<file path="config.mk">
export PLATFORM = ihp-sg13g2
export DESIGN_NAME = puf_response_collector
export DESIGN_NICKNAME = d
export VERILOG_FILES = /design/src/rtl/puf_response_collector.sv
export SDC_FILE = /design/constraint.sdc
export NUM_CORES = 1
export LEC_CHECK = 0
export CAP_MARGIN = 0
export CORE_ASPECT_RATIO = 1.75
export CORE_MARGIN = 30
export CORE_UTILIZATION = 45
export CTS_CLUSTER_SIZE = 8
export DETAILED_ROUTE_END_ITERATION = 12
export DONT_BUFFER_PORTS = 1
export SYNTH_ARGS = -nofsm -noshare
export SYNTH_HDL_FRONTEND = slang
export SYNTH_SLANG_ARGS = --single-unit
</file>
<file path="constraint.sdc">
create_clock -name clk -period 2.9 [get_ports clk]
set_input_delay 0.145 -clock clk [delete_from_list [all_inputs] [get_ports clk]]
set_output_delay 0.145 -clock clk [all_outputs]
set_load 0.005 [all_outputs]
</file>
<file path="src/rtl/puf_response_collector.sv">
// Purpose : drives an arbiter PUF one race at a time and assembles RESP_BITS race results into a response word.
// Latency : each race takes at least CLR_CYCLES+2 cycles plus 2 synchronizer cycles; the full word is ready RESP_BITS races after start.
// Backpr. : no backpressure; start is taken only in IDLE, and resp_valid holds until the next accepted start.
//
// Ports:
//   clk, reset_n       : clock, asynchronous active-low reset
//   start              : request one full response (sampled only in IDLE)
//   arb_done, arb_out  : asynchronous race-complete level and winner bit from the arbiter
//   arb_reset          : active-high clear to the arbiter and upstream race counters
//   chal_idx           : index of the race in progress (challenge select)
//   response           : collected bits, bit i = result of race i
//   resp_valid         : response complete
//   busy               : high whenever the collector is not idle
//   timeout_err        : sticky, at least one race of the current response timed out
module puf_response_collector #(
  parameter int RESP_BITS  = 16,
  parameter int CLR_CYCLES = 2,
  parameter int TIMEOUT    = 255,
  localparam int IDX_W     = (RESP_BITS > 1) ? $clog2(RESP_BITS) : 1
) (
  input  logic                 clk,
  input  logic                 reset_n,
  input  logic                 start,
  input  logic                 arb_done,
  input  logic                 arb_out,
  output logic                 arb_reset,
  output logic [IDX_W-1:0]     chal_idx,
  output logic [RESP_BITS-1:0] response,
  output logic                 resp_valid,
  output logic                 busy,
  output logic                 timeout_err
);

  localparam int CNT_W = 16;
  localparam logic [CNT_W-1:0] CLR_LIM  = CNT_W'(CLR_CYCLES);
  localparam logic [CNT_W-1:0] TO_LIM   = CNT_W'(TIMEOUT);
  localparam logic [IDX_W-1:0] LAST_IDX = IDX_W'(RESP_BITS - 1);

  typedef enum logic [2:0] {
    ST_IDLE    = 3'd0,
    ST_CLEAR   = 3'd1,
    ST_WAIT    = 3'd2,
    ST_CAPTURE = 3'd3,
    ST_DONE    = 3'd4
  } state_t;

  state_t                 state_q, state_d;
  logic [CNT_W-1:0]       cnt_q, cnt_d;
  logic [IDX_W-1:0]       idx_q, idx_d;
  logic [RESP_BITS-1:0]   resp_q, resp_d;
  logic                   valid_q, valid_d;
  logic                   terr_q, terr_d;
  logic                   cap_q, cap_d;
  logic                   done_s1_q, done_s1_d;
  logic                   done_s_q, done_s_d;
  logic                   out_s1_q, out_s1_d;
  logic                   out_s_q, out_s_d;
  logic [CNT_W-1:0]       cnt_inc;

  // Counter saturates instead of wrapping; it only matters up to TIMEOUT anyway.
  assign cnt_inc = (cnt_q == {CNT_W{1'b1}}) ? cnt_q : cnt_q + 1'b1;

  // State register: every flop in the block.
  always_ff @(posedge clk or negedge reset_n) begin
    if (!reset_n) begin
      state_q   <= ST_IDLE;
      cnt_q     <= '0;
      idx_q     <= '0;
      resp_q    <= '0;
      valid_q   <= 1'b0;
      terr_q    <= 1'b0;
      cap_q     <= 1'b0;
      done_s1_q <= 1'b0;
      done_s_q  <= 1'b0;
      out_s1_q  <= 1'b0;
      out_s_q   <= 1'b0;
    end else begin
      state_q   <= state_d;
      cnt_q     <= cnt_d;
      idx_q     <= idx_d;
      resp_q    <= resp_d;
      valid_q   <= valid_d;
      terr_q    <= terr_d;
      cap_q     <= cap_d;
      done_s1_q <= done_s1_d;
      done_s_q  <= done_s_d;
      out_s1_q  <= out_s1_d;
      out_s_q   <= out_s_d;
    end
  end

  // Next-state and datapath.
  always_comb begin
    state_d   = state_q;
    cnt_d     = cnt_q;
    idx_d     = idx_q;
    resp_d    = resp_q;
    valid_d   = valid_q;
    terr_d    = terr_q;
    cap_d     = cap_q;
    // Two-stage synchronizers; only the second stage feeds the FSM.
    done_s1_d = arb_done;
    done_s_d  = done_s1_q;
    out_s1_d  = arb_out;
    out_s_d   = out_s1_q;

    case (state_q)
      ST_IDLE: begin
        if (start) begin
          state_d = ST_CLEAR;
          cnt_d   = '0;
          idx_d   = '0;
          resp_d  = '0;
          valid_d = 1'b0;
          terr_d  = 1'b0;
        end
      end

      ST_CLEAR: begin
        cnt_d = cnt_inc;
        // A done level that never drops (stuck arbiter) keeps us here until the timeout.
        if (cnt_inc >= TO_LIM) begin
          state_d = ST_CAPTURE;
          cap_d   = 1'b0;
          terr_d  = 1'b1;
        end else if (cnt_inc >= CLR_LIM && !done_s_q) begin
          state_d = ST_WAIT;
        end
      end

      ST_WAIT: begin
        cnt_d = cnt_inc;
        // A result arriving on the timeout cycle still counts as a real result.
        if (done_s_q) begin
          state_d = ST_CAPTURE;
          cap_d   = out_s_q;
        end else if (cnt_inc >= TO_LIM) begin
          state_d = ST_CAPTURE;
          cap_d   = 1'b0;
          terr_d  = 1'b1;
        end
      end

      ST_CAPTURE: begin
        resp_d[idx_q] = cap_q;
        if (idx_q == LAST_IDX) begin
          state_d = ST_DONE;
        end else begin
          idx_d   = idx_q + 1'b1;
          cnt_d   = '0;
          state_d = ST_CLEAR;
        end
      end

      ST_DONE: begin
        valid_d = 1'b1;
        state_d = ST_IDLE;
      end

      default: begin
        state_d = ST_IDLE;
      end
    endcase
  end

  // Outputs. arb_reset also follows reset_n directly so the arbiter is held
  // cleared during reset regardless of clock activity.
  always_comb begin
    arb_reset = 1'b1;
    busy      = 1'b1;
    case (state_q)
      ST_IDLE:    busy      = 1'b0;
      ST_WAIT:    arb_reset = 1'b0;
      default:    arb_reset = 1'b1;
    endcase
    if (!reset_n) begin
      arb_reset = 1'b1;
    end
  end

  assign chal_idx    = idx_q;
  assign response    = resp_q;
  assign resp_valid  = valid_q;
  assign timeout_err = terr_q;

endmodule

</file>
# Word-level counts from Yosys, hierarchy flattened

Index checks and enable logic that the tools add are counted.

Register bits after elaboration: 46
Output and inout port bits: 24

$add $sub $neg: 2
$lt $le $gt $ge: 4
Eq/ne operators: 11
Mux-type cells: 29
Reduce and logical (&&, ||, !) cells: 16

Operators with widths:

| kind                  | number |
|---|---|
| $mux 16               | 3 |
| $pmux 16 s3           | 1 |
| $pmux 16 s2           | 1 |
| $mux 3                | 6 |
| $add 16x1->16 const B | 1 |
| $bwmux 16             | 1 |
| $eq 16x16->1 const B  | 1 |
| $ge 16x2->1 const B   | 1 |
| $ge 16x8->1 const B   | 1 |
| $pmux 3 s4            | 1 |
| $reduce_and 3->1      | 4 |
| $mux 1                | 9 |
| $mux 4                | 2 |
| $pmux 4 s2            | 1 |
| $eq 3x2->1 const B    | 2 |
| $ne 2x2->1 const B    | 3 |
| $ne 3x3->1 const B    | 2 |
| $reduce_bool 2->1     | 3 |
| $reduce_bool 3->1     | 2 |
| $lt 4x5->1 const B    | 1 |
| $add 4x1->4 const B   | 1 |
| $demux 1 s4           | 1 |
| $eq 4x4->1 const B    | 1 |
| $ge 4x1->1 const B    | 1 |
| 9 further kinds       | 12 |

# Logic depth before layout (Yosys ltp)

Gate-level depths: netlist of run 1.

Word-level depth: 7
Gate-level depth with buffers: 8
Depth with buffers taken out: 5

# Worst setup path after synthesis of run 1

Ideal clock, no wire load.

Kind: register to register
From: register cnt_q[4]
To: register cnt_q[11]
Arrival: 1.140 ns
Slack: 1.631 ns
Stages on the path, launching flop included: 8
Path buffers: 2
Cell sequence: dfrbpq_1 > nand4_1 > nor4_2 > and3_1 > buf_8 > buf_16 > a21oi_1 > o21ai_1

Word-level cells in the longest chain between the ends: 3

RTL lines:

| what                                          | RTL line | text |
|---|---|---|
| from (decl)                                   | 48       | `logic [CNT_W-1:0] cnt_q, cnt_d;` |
| from (signal assigned)                        | 79       | `cnt_q <= cnt_d;` |
| $add 16x1->16 or $eq 16x16->1 (tied branches) | 61       | `assign cnt_inc = (cnt_q == {CNT_W{1'b1}}) ? cnt_q : cnt_q + 1'b1;` |
| $mux 16 (*)                                   | 61       |  |
| $pmux 16 s3 (*)                               | 107      | `case (state_q)` |

Mark *: on every way between the ends. The rest lies on a longest branch, timed or not.
A chain may end at the register's enable or synchronous reset.

# Worst setup path after layout of run 1

From: register cnt_q[4]
To: register cnt_q[2]

Word-level cells in the longest chain between the ends: 3

RTL lines:

| what         | RTL line |
|---|---|
| $eq 16x16->1 | 61 |
| $mux 16      | 61 |
| $pmux 16 s3  | 107 |

Every way passes these cells.

==> results.tsv, run 1 <==
metric	value	unit
# DRC	0	
Distinct cells, synth	30	
Warnings, synthesis	1	
maximum vdd drop	2.03	mV
postcts setup bufs	0	
post-synthesis cell count	289	
Setup TNS Final	0	ns
Min Clock Period, post-route	1.66	ns
Seq cells post-synth	46	
TritonCTS Buffers	9	
tap cells	0	
placed cell area	4520	µm²
nets@finish	308	
worst-margin pin slew	0.352	ns
DRT Pass-1 Iters	4	
max-fanout violation count	0	
post-route ant nets	0	
Worst Hold Slack	0.0149	ns
max_cap viols	0	
most numerous cell in the Yosys netlist	dfrbpq_1	
GPL Wtd Cong	0.502	
initial antenna violation count	0	
Setup-failing EPs final	0	
# rows	35	
mux contribution to synthesized area	4.71	%
total die area	26500	µm²
drt initial violations	128	
final worst setup slack	1.24	ns
Sink Count	46	
vias per cell	6.76	
Synth area leader	dfrbpq_1	
# diodes	0	
CTS tree	built	
status	finished, final reports clean	
clock latency on the worst-skew pair	0.23	ns
Mapped Area	4620	µm²
Slew HR	86.0	%
Crit Path Class	flip-flop to flip-flop	
Placement Setup Slack	1.27	ns
die width	137	µm
max-slew violation count	0	
final hold vios	0	
syn nets	294	
io pins	29	
CP Launch Type	flip-flop	
largest family of logic cells by synthesized area	simple AND/OR/NAND/NOR gates	
CTS Root Cell	buf_4	
Area contributors post-synth	dfrbpq_1 (49%), o21ai_1 (7.1%), nor2_1 (5.2%)	
PD cells	355	nW/µm²
simple-gate portion of the synthesized area	25.7	%
buffers added on ports	0	
RSZ-0062 raised after global routing	false	
GR Overflow Total	0	
routed vias	2048	
vias in the first global route	1860	
Crit. End Element	flip-flop	
Static Leak	354	nW
Synth top area share	48.7	%
post-layout util	46.5	%
Commonest cells post-synth	dfrbpq_1 (46), o21ai_1 (36), nor2_1 (33)	
largest net degree at the start of global routing	48	
DR WL/cell	27.6	µm
Post-synth top flop	dfrbpq_1	
CP required	2.99	ns
core box area	10100	µm²
initial core utilization	45.8	%
Area Growth Syn to Fin	1.53	%
Crit Path Max Fanout	8	
fill count	599	
Worst Hold Class	input port to async pin	
post-synthesis sequential area ratio	48.7	%
clock skew	0.00726	ns
CTS HTree Levels	3	
crit path DAT	1.75	ns
CTS clk-pin slew, worst paths	0.05	ns
Vert. Die Dim	194	µm
Clock Path Buffers	2	
first-pass GRT wire length	12.6	mm
Final Instance Area	4700	µm²
routed wire length	8.37	mm
final period utilization	57.2	%
XOR/XNOR Fraction of Synth Area	0	%
fmax	603	MHz
GRT Resource Usage Total	4.42	%
Post-Syn Area per Cell	16.0	µm²
fraction of layout cells with a size suffix above 1	4.62	%
compound-gate portion of the synthesized area	14.2	%
post-DP HPWL	6.39	mm
critical path, cell delays in order (launching register included):
cell and delay, ns:
dfrbpq_1 0.25, nand4_1 0.30, nor4_2 0.28, and3_1 0.28, buf_1 0.22, o21ai_1 0.11, o21ai_1 0.07
path summary, 6_finish.rpt:
check / start / depth (start not counted) / end / slack [ns]
max: cnt_q[4] / 6 / cnt_q[2] / 1.24
min: reset_n / 0 / cnt_q[9] / 0.01
max reg2reg: cnt_q[4] / 6 / cnt_q[2] / 1.24
min reg2reg: out_s1_q / 0 / out_s_q / 0.20
max in group asynchronous: reset_n / 0 / response[11] / 2.84
min in group clk: start / 3 / resp_valid / 0.09
layout make-up:
cell class	instances	area, µm²	share of cell area (%)
Sequential cell	46	2250	48.0
Multi-Input combinational cell	211	2060	43.9
Timing Repair Buffer	17	142	3.01
Clock buffer	9	131	2.78
Inverter	18	98.0	2.09
Clock inverter	2	10.9	0.232
what timing repair did:
| action | in CTS | in global routing |
|---|---|---|
| endpoints found under the hold margin | 2 | 0 |
| gates resized for setup | 0 | 0 |
| hold buffers | 2 | 0 |
kinds of logic (layout without fill, tap and decap cells):
group           after synthesis  after routing
flops                        46             46
compound gates               68             68
mux                          12             12
simple gates                131            131
buf+inv                      32             46
per-layer routing:
metal   wire, µm  GRT usage [%]  vias to the layer above
Metal1         -              -                     1057
Metal3      3130           5.59                       59
Metal4       317         0.0176                        0
Metal5         0              0                        -
Metal2      4930           12.9                      932
power by group:
group	total [mW]	internal, mW	switching [mW]
clock network	0.252	0.116	0.135
registers	1.02	0.965	0.0505
logic	0.398	0.146	0.253
registers in the layout (all words and copies together) (netlist names):
register	count
cap_q	1
chal_idx	4
cnt_q	16
done_s1_q	1
done_s_q	1
out_s1_q	1
out_s_q	1
resp_valid	1
response	16
state_q	3
timeout_err	1
layout by cell type, fill, tap and decap left out, drive strengths merged:
cell         count
a22oi            4
a21o             3
and2            17
nand2           23
nand3           14
nor4             6
or3              2
buf             24
o21ai           36
nand3b           4
a221oi           2
nor2b            7
and4             5
nor3             5
dfrbpq          46
a21oi           23
nor2            33
or2              2
and3             2
inv             20
nand2b           8
mux2            12
nand4            3
dlygate4sd3      2
per-stage QoR:
| stage | total power [mW] | cells |
|---|---|---|
| finish | 1.67 | 303 |
| floorplan | 1.34 | 289 |
| global placement | 1.41 | 290 |
| global route | 1.75 | 303 |
| detailed placement | 1.42 | 290 |
| CTS | 1.68 | 303 |
(Power assumes the default switching activity.)
==> run 2, diff against run 1 <==
==> constraint.sdc (replaced) <==
create_clock -name clk -period 1.7 [get_ports clk]
set_input_delay 0.085 -clock clk [delete_from_list [all_inputs] [get_ports clk]]
set_output_delay 0.085 -clock clk [all_outputs]
set_load 0.005 [all_outputs]
==> results.tsv, run 2 (synthesis results as in run 1) <==
metric	value	unit
CP Launch Type	flip-flop	
maximum vdd drop	4.28	mV
post-DP HPWL	6.23	mm
clock skew	0.00643	ns
CTS HTree Levels	3	
Sink Count	46	
die width	137	µm
Slew HR	86.6	%
Crit Path Max Fanout	8	
final hold vios	0	
Min Clock Period, post-route	1.48	ns
RSZ-0062 raised after global routing	false	
CP required	1.80	ns
Setup TNS Final	0	ns
post-route ant nets	0	
initial antenna violation count	0	
Area Growth Syn to Fin	3.88	%
core box area	10100	µm²
initial core utilization	45.8	%
Internal Pwr Total	2.10	mW
Crit-path slowest cell	and3_1	
max-slew violation count	0	
Static Leak	348	nW
# DRC	0	
CTS Root Cell	buf_4	
P_sw	0.763	mW
vias per cell	6.79	
Seq pwr share	60.4	%
critical-path cell list	nand4_1 -> nor4_2 -> and3_1 -> buf_1 -> a21oi_1 -> o21ai_1	
nets@finish	319	
max_cap viols	0	
Crit Path Class	flip-flop to flip-flop	
drt initial violations	122	
postcts setup bufs	0	
placed cell count	292	
# rows	35	
fill count	608	
PD cells	597	nW/µm²
GPL Wtd Cong	0.495	
routed wire length	8.65	mm
GR Overflow Total	0	
Vert. Die Dim	194	µm
Critical Path Max Stage Delay	0.29	ns
PostCTS Resize Cnt	0	
fmax	676	MHz
commonest non-fill, non-tap cell in the layout	dfrbpq_1	
crit path DAT	1.58	ns
io pins	29	
final cell count without fillers	314	
largest net degree at the start of global routing	17	
CTS clk-pin slew, worst paths	0.05	ns
CTS tree	built	
Comb power frac	24.5	%
most frequent cells in the layout	dfrbpq_1 (46), o21ai_1 (36), nor2_1 (33), nand2_1 (23), buf_1 (22)	
Clock Path Buffers	2	
worst-margin pin slew	0.336	ns
GRT Resource Usage Total	4.65	%
vias in the first global route	2008	
max-fanout violation count	0	
first-pass GRT wire length	13.4	mm
tap cells	0	
DRT Pass-1 Iters	4	
Switching Fraction	26.6	%
final period utilization	87.1	%
clock latency on the worst-skew pair	0.23	ns
Clock Power Share	15.0	%
status	finished, final reports clean	
buffers added on ports	0	
Worst Hold Class	input port to flip-flop	
DR WL/cell	27.6	µm
Setup-failing EPs final	0	
fraction of layout cells with a size suffix above 1	4.78	%
# diodes	0	
routed vias	2133	
total die area	26500	µm²
TritonCTS Buffers	9	
Crit. End Element	flip-flop	
[run 2: changes by cell type in the layout (fill, tap and decap cells not counted), sizes merged]
| cell | previous run | this run |
|---|---|---|
| buf | 24 | 32 |
| dlygate4sd3 | 2 | 5 |
[run 2: worst max-delay path, delay by kind of cell, from the launching register on]
kind / cells / cell delay [ns]
AO/OA/AOI/OAI: 2 / 0.15
buffers and inverters: 1 / 0.21
flip-flops: 1 / 0.25
AND/OR/NAND/NOR: 3 / 0.74
[run 2: per-layer routing]
layer | up-vias | GRT usage (%) | routed length, µm
Metal1 | 1085 | - | -
Metal2 | 965 | 13.2 | 4780
Metal4 | 4 | 0.317 | 503
Metal5 | - | 0 | 15
Metal3 | 79 | 5.90 | 3350
[run 2: through the flow]
| stage | power [mW] | utilization [%] | instance area (µm²) | hold slack [ns] | setup WS, ns |
|---|---|---|---|---|---|
| final | 2.87 | 47.6 | 4800 | 0.0231 | 0.220 |
| after global routing | 3.03 | 47.6 | 4800 | 0.0273 | 0.0785 |
| after floorplan | 2.29 | - | 4620 | 0.117 | 0.431 |
| after CTS | 2.89 | 47.2 | 4760 | 0.0125 | 0.209 |
| after global placement | 2.43 | 44.9 | 4540 | 0.118 | 0.241 |
| after detailed placement | 2.43 | 44.9 | 4540 | 0.118 | 0.233 |
[run 2: power groups by stage]
stage / logic, mW / registers [mW] / clock network (mW)
final: 0.704 / 1.73 / 0.431
after floorplan: 0.558 / 1.73 / 0
after detailed placement: 0.675 / 1.76 / 0
after CTS: 0.699 / 1.74 / 0.448
after global routing: 0.792 / 1.75 / 0.481
after global placement: 0.668 / 1.76 / 0
[run 2: final timing paths]
check                          from           to  slack (ns)  cells after the start
min in group asynchronous   reset_n  response[8]        0.36                      1
max in group asynchronous   reset_n     done_s_q        0.76                      3
hold / removal                start   resp_valid        0.02                      3
setup / recovery           cnt_q[4]     cnt_q[4]        0.22                      6
hold reg to reg            out_s1_q      out_s_q        0.20                      0
setup reg to reg           cnt_q[4]     cnt_q[4]        0.22                      6
[run 2: area by class of cell]
| type | count | area, µm² | area share, % |
|---|---|---|---|
| Clock inverter | 2 | 10.9 | 0.227 |
| Sequential cell | 46 | 2250 | 46.9 |
| Inverter | 18 | 98.0 | 2.04 |
| Timing Repair Buffer | 28 | 250 | 5.21 |
| Multi-Input combinational cell | 211 | 2060 | 42.9 |
| Clock buffer | 9 | 131 | 2.72 |
[run 2: repair_timing]
action | CTS | global route
hold endpoints to repair | 17 | 0
endpoints found under the setup margin | 0 | 0
hold buffers | 5 | 0
